### config.mk
export PLATFORM = asap7
export DESIGN_NAME = music_player_seq
export DESIGN_NICKNAME = d
export VERILOG_FILES = /design/src/rtl/mp_pkg.sv /design/src/rtl/mp_square_voice.sv /design/src/rtl/music_player_seq.sv
export SDC_FILE = /design/constraint.sdc
export NUM_CORES = 1
export LEC_CHECK = 0
export ABC_AREA = 1
export ABC_CLOCK_PERIOD_IN_PS = 847
export BUFFER_PORTS_ARGS = -buffer_cell BUFx2_ASAP7_75t_R
export CELL_PAD_IN_SITES_DETAIL_PLACEMENT = 0
export CELL_PAD_IN_SITES_GLOBAL_PLACEMENT = 1
export CORE_MARGIN = 2.5
export CORE_UTILIZATION = 30
export CORNER = TC
export CTS_CLUSTER_SIZE = 25
export DETAILED_ROUTE_END_ITERATION = 12
export PLACE_DENSITY = 0.68
export SKIP_LAST_GASP = 1
export SLEW_MARGIN = 0
export SYNTH_ARGS = -nofsm -noshare
export SYNTH_HDL_FRONTEND = slang
export SYNTH_SLANG_ARGS = --single-unit
### constraint.sdc
# times in ps, capacitances in fF
create_clock -name clk -period 847 [get_ports clk]
set_clock_uncertainty 15 [all_clocks]
set_input_delay 0 -clock clk [delete_from_list [all_inputs] [get_ports clk]]
set_output_delay 0 -clock clk [all_outputs]
set_load 1 [all_outputs]
### src/rtl/mp_pkg.sv
// Shared state type and ROM word layout for the sequencing music player.
// A ROM word is {step, dur}; dur sits in the low bits and a zero dur marks end of song.
package mp_pkg;

    typedef enum logic [1:0] {
        IDLE,
        FETCH,
        NOTE,
        END
    } mp_state_e;

    localparam int DUR_LSB = 0;
    localparam logic [31:0] END_MARK = 32'd0;

    // The step field starts right above the duration field.
    function automatic int step_lsb(input int dur_w);
        return DUR_LSB + dur_w;
    endfunction

endpackage

### src/rtl/mp_square_voice.sv
// Square-wave voice: phase accumulator, latched phase step and square/rest sample mux.
// The sample reflects the accumulator value after the frame that produced it.
module mp_square_voice
    import mp_pkg::*;
#(
    parameter int STEP_W = 20,
    parameter int PHASE_W = 22,
    parameter int SAMPLE_W = 16,
    parameter logic signed [SAMPLE_W-1:0] AMP = 16'sd8192
) (
    input  logic                       clk,
    input  logic                       reset,
    input  logic                       tick,
    input  logic                       clear,
    input  logic                       load,
    input  logic                       enable,
    input  logic [STEP_W-1:0]          step,
    output logic signed [SAMPLE_W-1:0] sample
);

    logic [STEP_W-1:0]  step_reg;
    logic [PHASE_W-1:0] phase;
    logic [PHASE_W-1:0] phase_nxt;

    assign phase_nxt = phase + PHASE_W'(step_reg);

    // A zero step is a rest; otherwise the phase MSB picks the half-period.
    always_ff @(posedge clk or posedge reset) begin
        if (reset) begin
            step_reg <= '0;
            phase    <= '0;
            sample   <= '0;
        end else begin
            if (load) begin
                step_reg <= step;
            end
            if (clear) begin
                phase <= '0;
            end else if (tick) begin
                phase <= phase_nxt;
            end
            if (!enable || clear) begin
                sample <= '0;
            end else if (tick) begin
                sample <= (step_reg == '0) ? '0 :
                          (phase_nxt[PHASE_W-1] ? -AMP : AMP);
            end
        end
    end

endmodule

### src/rtl/music_player_seq.sv
// Multi-song player: fetches {step, dur} notes from an external ROM and plays them as square waves.
// Define MP_LOOP_EN to make the end of a song restart the same song instead of stopping.
module music_player_seq
    import mp_pkg::*;
#(
    parameter int NUM_SONGS = 4,
    parameter int NOTE_AW = 5,
    parameter int STEP_W = 20,
    parameter int DUR_W = 6,
    parameter int PHASE_W = 22,
    parameter int SAMPLE_W = 16,
    parameter logic signed [SAMPLE_W-1:0] AMP = 16'sd8192
) (
    input  logic                                   clk,
    input  logic                                   reset,
    input  logic                                   play_button,
    input  logic                                   next,
    input  logic                                   prev,
    input  logic                                   New_Frame,
    output logic                                   rom_req,
    output logic [$clog2(NUM_SONGS)+NOTE_AW-1:0]   rom_addr,
    input  logic                                   rom_ack,
    input  logic [STEP_W+DUR_W-1:0]                rom_data,
    output logic signed [SAMPLE_W-1:0]             sample_out,
    output logic                                   play,
    output logic [$clog2(NUM_SONGS)-1:0]           song,
    output logic                                   song_done
);

    localparam int SONG_W = $clog2(NUM_SONGS);
    localparam int STEP_POS = step_lsb(DUR_W);

    mp_state_e          state;
    logic [NOTE_AW-1:0] note_idx;
    logic [DUR_W-1:0]   frame_cnt;
    logic [DUR_W-1:0]   dur_reg;
    logic               discard;

    logic [STEP_W-1:0]  rom_step;
    logic [DUR_W-1:0]   rom_dur;
    logic               is_end;
    logic               song_chg;
    logic               voice_tick;
    logic               voice_load;
    logic               voice_enable;

    function automatic logic [SONG_W-1:0] song_inc(input logic [SONG_W-1:0] s);
        return (s == SONG_W'(NUM_SONGS - 1)) ? '0 : s + SONG_W'(1);
    endfunction

    function automatic logic [SONG_W-1:0] song_dec(input logic [SONG_W-1:0] s);
        return (s == '0) ? SONG_W'(NUM_SONGS - 1) : s - SONG_W'(1);
    endfunction

    assign rom_step = rom_data[STEP_POS +: STEP_W];
    assign rom_dur  = rom_data[DUR_LSB +: DUR_W];
    assign is_end   = (rom_dur == DUR_W'(END_MARK));

    // next and prev together cancel out.
    assign song_chg     = next ^ prev;
    assign voice_tick   = (state == NOTE) && play && New_Frame && !song_chg;
    assign voice_load   = (state == FETCH) && rom_req && rom_ack && !discard && !song_chg && !is_end;
    assign voice_enable = (state == NOTE) && play;

    // A request is only launched while playing; once launched it always runs to its ack,
    // and a song change during it marks the returning word as stale.
    always_ff @(posedge clk or posedge reset) begin
        if (reset) begin
            state     <= IDLE;
            play      <= 1'b0;
            song      <= '0;
            note_idx  <= '0;
            frame_cnt <= '0;
            dur_reg   <= '0;
            rom_req   <= 1'b0;
            rom_addr  <= '0;
            song_done <= 1'b0;
            discard   <= 1'b0;
        end else begin
            song_done <= 1'b0;
            unique case (state)
                IDLE: begin
                    if (play_button) begin
                        play  <= 1'b1;
                        state <= FETCH;
                    end
                end
                FETCH: begin
                    if (play_button) begin
                        play <= !play;
                    end
                    if (!rom_req) begin
                        if (play && !song_chg) begin
                            rom_req  <= 1'b1;
                            rom_addr <= {song, note_idx};
                        end
                    end else if (rom_ack) begin
                        rom_req <= 1'b0;
                        if (discard || song_chg) begin
                            discard <= 1'b0;
                        end else if (is_end) begin
                            state <= END;
                        end else begin
                            dur_reg   <= rom_dur;
                            frame_cnt <= '0;
                            state     <= NOTE;
                        end
                    end else if (song_chg) begin
                        discard <= 1'b1;
                    end
                end
                NOTE: begin
                    if (play_button) begin
                        play <= !play;
                    end
                    if (voice_tick) begin
                        if (frame_cnt == DUR_W'(dur_reg - DUR_W'(1))) begin
                            note_idx <= note_idx + NOTE_AW'(1);
                            state    <= (note_idx == '1) ? END : FETCH;
                        end else begin
                            frame_cnt <= frame_cnt + DUR_W'(1);
                        end
                    end
                end
                END: begin
                    song_done <= 1'b1;
                    note_idx  <= '0;
`ifdef MP_LOOP_EN
                    state     <= FETCH;
`else
                    song      <= song_inc(song);
                    play      <= 1'b0;
                    state     <= IDLE;
`endif
                end
                default: state <= IDLE;
            endcase

            if (song_chg) begin
                song     <= next ? song_inc(song) : song_dec(song);
                note_idx <= '0;
                if (state == FETCH || state == NOTE) begin
                    state <= FETCH;
                end
            end
        end
    end

    mp_square_voice #(
        .STEP_W  (STEP_W),
        .PHASE_W (PHASE_W),
        .SAMPLE_W(SAMPLE_W),
        .AMP     (AMP)
    ) u_voice (
        .clk    (clk),
        .reset  (reset),
        .tick   (voice_tick),
        .clear  (song_chg),
        .load   (voice_load),
        .enable (voice_enable),
        .step   (rom_step),
        .sample (sample_out)
    );

endmodule
==> results of run 1 <==
-- area by class of cell --
| class | count | area (µm²) |
|---|---|---|
| fillers | 1512 | 170 |
| multi-input cells | 468 | 49.2 |
| flip-flops and latches | 76 | 28.8 |
| repair buffers | 201 | 14.7 |
| inverters | 91 | 4.14 |
| tie cells | 89 | 3.89 |
| well taps | 122 | 3.56 |
| clock inverters | 7 | 1.55 |
| clock buffers | 9 | 0.919 |
-- kinds of logic after synthesis --
logic type | synth area share (%)
other cells | 0.102
simple gates | 28.3
flops | 33.8
buf+inv | 8.54
fa+ha+maj | 0.239
xor+xnor | 6.41
compound gates | 22.6
-- final timing paths --
kind                       slack (ps)                                to  depth (start not counted)
min reg2reg                        43    u_voice.sample[13]$_DFFE_PP0P_                          1
max in group asynchronous         750     u_voice.phase[15]$_DFFE_PP0P_                          5
max                               378  u_voice.step_reg[10]$_DFFE_PP0P_                         10
min in group asynchronous          15           rom_addr[2]$_DFFE_PP0P_                          5
min                                 4            dur_reg[4]$_DFFE_PP0P_                          6
max reg2reg                       378  u_voice.step_reg[10]$_DFFE_PP0P_                         10
-- metal layers --
metal	GRT usage, %	wire [µm]
M4	2.02	150
M7	0	0
M2	10.3	734
M6	0	0
M3	9.29	885
M5	1.15	44
-- what timing repair did --
action                                 in CTS  in global routing
setup buffers                               0                  0
endpoints found under the hold margin     120                  0
hold buffers                              152                  0
-- cells in the mapped netlist, types with 3 or more instances --
| library cell | n | area (µm²) |
|---|---|---|
| INVx1 | 86 | 3.76 |
| NAND2x1 | 70 | 6.12 |
| XNOR2x2 | 15 | 2.41 |
| AOI21x1 | 37 | 4.32 |
| AND4x1 | 5 | 0.510 |
| OA21x2 | 8 | 0.816 |
| OR3x1 | 5 | 0.437 |
| NOR2x2 | 5 | 0.729 |
| BUFx3 | 8 | 0.700 |
| AND3x1 | 12 | 1.05 |
| XOR2x2 | 18 | 2.89 |
| OR2x2 | 7 | 0.612 |
| NAND3x1 | 9 | 1.44 |
| NAND2x2 | 4 | 0.583 |
| OAI22x1 | 11 | 1.60 |
| INVx2 | 3 | 0.175 |
| AND2x2 | 30 | 2.62 |
| AO21x1 | 45 | 3.94 |
| BUFx4f | 3 | 0.350 |
| BUFx2 | 25 | 1.82 |
| AO32x1 | 5 | 0.583 |
| OAI21x1 | 65 | 7.58 |
| NOR2x1 | 108 | 9.45 |
| DFFASRHQNx1 | 76 | 28.8 |
-- cell usage in the layout, fill, tap and decap left out, types with 3 or more instances in the layout --
master / n
INVx6: 3
AND2x2: 30
BUFx2: 199
AOI21x1: 37
OR3x1: 5
AND3x1: 12
NAND3x1: 9
TIELOx1: 13
INVx1: 85
TIEHIx1: 76
XNOR2x2: 15
NAND2x2: 4
INVx2: 4
AND4x1: 5
AO21x1: 45
OAI21x1: 65
NAND2x1: 70
XOR2x2: 18
OAI22x1: 11
OR2x2: 7
NOR2x2: 5
OA21x2: 8
DFFASRHQNx1: 76
AO32x1: 5
BUFx4: 9
NOR2x1: 108
-- critical path, cell delays in order (launching register included) --
cell and delay, ps:
DFFASRHQNx1 86, INVx3 18, NOR2x2 17, NAND2x2 9, BUFx2 23, NOR2x2 13, AND3x1 101, BUFx3 92
NOR2x1 25, AO21x1 26, BUFx2 19
-- through the flow --
stage | total power [µW] | instance area [µm²] | std cells | setup slack, ps | hold WS (ps)
floorplan | 357 | 89.2 | 762 | 526 | -7.10
global placement | 373 | 93.2 | 895 | 425 | 9.85
detailed placement | 373 | 93.2 | 895 | 420 | 10.0
CTS | 483 | 107 | 1063 | 378 | 0.615
global route | 502 | 107 | 1063 | 356 | 0.726
finish | 479 | 107 | 1063 | 378 | 4.06
-- where the power goes --
group | switching, µW | leakage [µW] | internal (µW)
clock | 50.8 | 0.00229 | 26.3
sequential | 41.8 | 0.0119 | 116
combinational | 125 | 0.0625 | 120
==> reports/summary.txt, run 1 <==
run status = finished clean
routed vias = 6259
unrepaired setup endpoints after global routing = no
final wirelength = 1.82 mm
WP data arrival = 519 ps
H-tree depth = 3
DRC viols = 0
max_cap viols = 0
Mean Syn Cell Area = 0.126 µm²
final core utilization = 38.6%
CTS Buffer Depth = 2
Ant. Diodes = 0
Tot GR Track Use = 4.68%
f_max = 2130 MHz
1st-pass router iterations = 4
sequential area share after synthesis = 33.8%
core area = 277 µm²
asr flop ratio synth = 100%
synthesized cell area = 85.4 µm²
min cycle time layout = 469 ps
row count = 61
PostCTS Resize Cnt = 0
Num CTS Buffers = 9
Die H = 21.9 µm
share of cells above drive strength 1 = 33.5%
Worst setup EP type = flop
Startpoint Class = flop
LEAKAGE = 0.0767 µW
final RePlAce weighted congestion = 0.524
starting density of the core = 30.9%
Tightest Hold Check Type = in2reg
Routed WL per cell = 1.71 µm
Slew HR = 26.7%
Required @ worst endpoint = 897 ps
first-pass GRT wire length = 2.95 mm
CTS tree = built
detailed placer's ending HPWL = 1.36 mm
Critical path origin = state[1]$_DFF_PP0_
crit path max fanout = 41
Pwr Density = 4490 nW/µm²
Clock Pin Slew Worst Setup and Hold Paths = 34 ps
CTS root buf = BUFx4
final hold vios = 0
YS warnings = 1
setup violators final = 0
VDD IR-drop max = 1.06 mV
ANT nets after route = 0
Die W = 21.9 µm
vias in the first global route = 6084
# port buffers = 47
IO Pins = 61
Tightest Pin Transition = 235 ps
worst r2r src = state[1]$_DFF_PP0_
WS Path Type = reg2reg
DR iter-0 viols = 102
Sink Count = 76
grt total ovfl = 0
Main synth FF type = DFFASRHQNx1
pin count of the biggest net entering global routing = 77
Skew-Pair Late Insertion Delay = 69 ps
Largest register FFs = 22
post-synth cell types = 36
Final Max Tran Viols = 0
Via density = 5.89
Setup TNS Final = 0 ps
nets = 970
Layout area overhead = 25.0%
synthesis-stage register bit count = 76
Die ar. = 478 µm²
HP Start = rom_data[4]
Gate Count Post-Synth = 675
Final Cycle Share = 55.4%
(Power assumes the default switching activity.)
==> inputs of run 2 (changes only) <==
--- a/config.mk
+++ b/config.mk
@@ -5,8 +5,8 @@
 export SDC_FILE = /design/constraint.sdc
 export NUM_CORES = 1
 export LEC_CHECK = 0
-export ABC_AREA = 1
-export ABC_CLOCK_PERIOD_IN_PS = 847
+export ABC_AREA = 0
+export ABC_CLOCK_PERIOD_IN_PS = 470
 export BUFFER_PORTS_ARGS = -buffer_cell BUFx2_ASAP7_75t_R
 export CELL_PAD_IN_SITES_DETAIL_PLACEMENT = 0
 export CELL_PAD_IN_SITES_GLOBAL_PLACEMENT = 1
@@ -15,7 +15,7 @@
 export CORNER = TC
 export CTS_CLUSTER_SIZE = 25
 export DETAILED_ROUTE_END_ITERATION = 12
-export PLACE_DENSITY = 0.68
+export PLACE_DENSITY = 0.67
 export SKIP_LAST_GASP = 1
 export SLEW_MARGIN = 0
 export SYNTH_ARGS = -nofsm -noshare
==> constraint.sdc (replaced) <==
# times in ps, capacitances in fF
create_clock -name clk -period 470 [get_ports clk]
set_clock_uncertainty 15 [all_clocks]
set_input_delay 0 -clock clk [delete_from_list [all_inputs] [get_ports clk]]
set_output_delay 0 -clock clk [all_outputs]
set_load 1 [all_outputs]
==> run 2 against run 1 <==
Compared with the run above: combinational power grew 110%; non-clock buffer count shrank 27; largest cell class unchanged; final cell count shrank 11%.
==> reports/summary.txt, run 2 <==
Clock Pin Slew Worst Setup and Hold Paths = 24 ps (was 34 ps)
setup violators final = 0 (unchanged)
Layout area overhead = 22.1% (was 25.0%)
ANT nets after route = 0 (unchanged)
final RePlAce weighted congestion = 0.546 (was 0.524)
Setup TNS Final = 0 ps (unchanged)
CP endpoint = u_voice.phase[20]$_DFFE_PP0P_ (was u_voice.step_reg[10]$_DFFE_PP0P_)
f_max = 2600 MHz (was 2130 MHz)
asr flop ratio synth = 100% (unchanged)
routed vias = 6158 (was 6259)
Slew HR = 42.7% (was 26.7%)
CTS root buf = BUFx4 (unchanged)
WS Path Type = reg2reg (unchanged)
DR iter-0 viols = 95 (was 102)
synthesis-stage register bit count = 76 (unchanged)
Skew-Pair Late Insertion Delay = 66 ps (was 69 ps)
cells on worst reg2reg path = 9 (was 10)
sequential area share after synthesis = 35.3% (was 33.8%)
Final Cycle Share = 81.9% (was 55.4%)
first-pass GRT wire length = 3.00 mm (was 2.95 mm)
Area contributors post-synth = DFFASRHQNx1, OA21x2, XNOR2x2 (was DFFASRHQNx1, NOR2x1, OAI21x1)
# port buffers = 47 (unchanged)
YS warnings = 1 (unchanged)
CTS tree = built (unchanged)
max_cap viols = 0 (unchanged)
Final Max Tran Viols = 0 (unchanged)
pin count of the biggest net entering global routing = 50 (was 77)
Mean Syn Cell Area = 0.137 µm² (was 0.126 µm²)
Synth top area share = 35.3% (was 33.8%)
Required @ worst endpoint = 504 ps (was 897 ps)
synth cell count leaders = DFFASRHQNx1, OA21x2, INVx1, NAND2x1, BUFx2 (was NOR2x1, INVx1, DFFASRHQNx1, NAND2x1, OAI21x1)
H-tree depth = 3 (unchanged)
Sink Count = 76 (unchanged)
Critical path origin = u_voice.step_reg[0]$_DFFE_PP0P_ (was state[1]$_DFF_PP0_)
Main synth FF type = DFFASRHQNx1 (unchanged)
commonest non-fill, non-tap cell in the layout = BUFx2 (unchanged)
Tightest Hold Check Type = in2reg (unchanged)
unrepaired setup endpoints after global routing = no (unchanged)
Num CTS Buffers = 9 (unchanged)
Post-DP Area = 89.1 µm² (was 93.2 µm²)
final core utilization = 37.4% (was 38.6%)
worst r2r src = u_voice.step_reg[0]$_DFFE_PP0P_ (was state[1]$_DFF_PP0_)
detailed placer's ending HPWL = 1.38 mm (was 1.36 mm)
most common cell in the netlist = DFFASRHQNx1 (was NOR2x1)
WP data arrival = 419 ps (was 519 ps)
FF-to-FF setup slack = 85 ps (was 378 ps)
LEAKAGE = 0.0774 µW (was 0.0767 µW)
VDD IR-drop max = 2.76 mV (was 1.06 mV)
final hold vios = 0 (unchanged)
grt total ovfl = 0 (unchanged)
final wirelength = 1.92 mm (was 1.82 mm)
share of cells above drive strength 1 = 47.1% (was 33.5%)
Reg-to-Reg End = u_voice.phase[20]$_DFFE_PP0P_ (was u_voice.step_reg[10]$_DFFE_PP0P_)
min cycle time layout = 385 ps (was 469 ps)
crit path max fanout = 6 (was 41)
Startpoint Class = flop (unchanged)
CTS Buffer Depth = 2 (unchanged)
Synth area leader = DFFASRHQNx1 (unchanged)
starting density of the core = 30.7% (was 30.9%)
core area = 266 µm² (was 277 µm²)
Die H = 21.5 µm (was 21.9 µm)
most frequent cells in the layout = BUFx2, DFFASRHQNx1, TIEHIx1 (was BUFx2, NOR2x1, INVx1)
Worst setup EP type = flop (unchanged)
final instance area = 99.5 µm² (was 107 µm²)
Routed WL per cell = 2.04 µm (was 1.71 µm)
synthesized cell area = 81.5 µm² (was 85.4 µm²)
Die W = 21.5 µm (was 21.9 µm)
Via density = 6.54 (was 5.89)
Die ar. = 462 µm² (was 478 µm²)
Setup Buffers After CTS = 0 (unchanged)
run status = finished clean (unchanged)
Ant. Diodes = 0 (unchanged)
vias in the first global route = 5711 (was 6084)
Tot GR Track Use = 5.02% (was 4.68%)
row count = 60 (was 61)
IO Pins = 61 (unchanged)
nets = 852 (was 970)
Largest register FFs = 22 (unchanged)
1st-pass router iterations = 4 (unchanged)
Gate Count Post-Synth = 593 (was 675)
post-synth cell types = 44 (was 36)
DRC viols = 0 (unchanged)
Pwr Density = 9790 nW/µm² (was 4490 nW/µm²)
Fillers = 1367 (was 1512)
Tightest Pin Transition = 183 ps (was 235 ps)
==> run 2: cell types whose count changed after synthesis, sizes merged, moves of 17 or more <==
| cell | change |
|---|---|
| OA21 | +49 |
| OR3 | +17 |
| OAI21 | -40 |
| NOR2 | -94 |
| AO21 | -20 |
| NAND2 | -31 |
| AOI21 | -28 |
| OR2 | +20 |
| INV | -42 |
==> run 2: layer usage <==
layer / vias to the layer above / global-route usage (%) / routed length, µm
M1: 2389 / - / -
M2: 3478 / 11.0 / 773
M3: 235 / 10.1 / 932
M4: 54 / 1.79 / 145
M5: 2 / 1.55 / 67
M6: 0 / 0 / 0
M7: - / 0 / 0
==> run 2: worst min-delay path by stage <==
stage	to	slack (ps)	from	depth (start not counted)
after floorplan	state[0]$_DFF_PP0_	-8	play_button	2
after global routing	u_voice.sample[13]$_DFFE_PP0P_	0.9	New_Frame	6
after global placement	u_voice.step_reg[7]$_DFFE_PP0P_	12	rom_data[13]	2
after CTS	u_voice.sample[13]$_DFFE_PP0P_	0.1	New_Frame	6
after detailed placement	u_voice.step_reg[3]$_DFFE_PP0P_	13	rom_data[9]	2
final	u_voice.sample[13]$_DFFE_PP0P_	4	New_Frame	6
==> run 2: layout make-up <==
cell class              count  area [µm²]  share of cell area [%]
repair buffers            174        12.9                    12.9
flip-flops and latches     76        28.8                    29.0
inverters                  49        2.16                    2.17
multi-input cells         419        46.8                    47.0
clock buffers              11        1.17                    1.17
clock inverters             4       0.306                   0.308
well taps                 120        3.50                    3.52
tie cells                  89        3.89                    3.91
==> run 2: power by group <==
part	internal, µW	switching (µW)	leakage, µW	total (µW)
sequential	242	95.1	0.0125	338
combinational	284	235	0.0632	519
clock	47.2	70.5	0.00171	118
total	574	401	0.0774	974
==> run 2: cells by family (layout without fill, tap and decap cells) <==
| group | count (synthesis) | after routing | synth area share [%] |
|---|---|---|---|
| compound gates | 156 | 156 | 21.9 |
| xor+xnor | 54 | 54 | 10.7 |
| flops | 76 | 76 | 35.3 |
| buf+inv | 96 | 238 | 7.14 |
| other cells | 2 | 89 | 0.107 |
| fa+ha+maj | 13 | 13 | 2.18 |
| simple gates | 196 | 196 | 22.7 |
==> run 2: per-stage QoR <==
| step | power, µW | instances | setup slack (ps) | hold WS [ps] |
|---|---|---|---|---|
| finish | 974 | 942 | 84.9 | 3.70 |
| CTS | 978 | 942 | 85.7 | 0.108 |
| global placement | 815 | 805 | 92.4 | 12.3 |
| global route | 1020 | 942 | 78.2 | 0.889 |
| detailed placement | 815 | 805 | 90.6 | 12.5 |
| floorplan | 765 | 680 | 104 | -7.90 |
==> run 2: worst max-delay path, cell delays in order (launching register included) <==
cell         delay [ps]
DFFASRHQNx1          84
NOR2x1               23
FAx1                 30
MAJx2                37
OA211x2              35
OA31x2               30
OA21x2               33
OA211x2              34
XNOR2x2              29
AND2x2               19
==> run 2: timing repair <==
action | 4_1_cts | 5_1_grt
resized for setup | 0 | 0
hold buffers | 122 | 0
endpoints found under the hold margin | 81 | 0
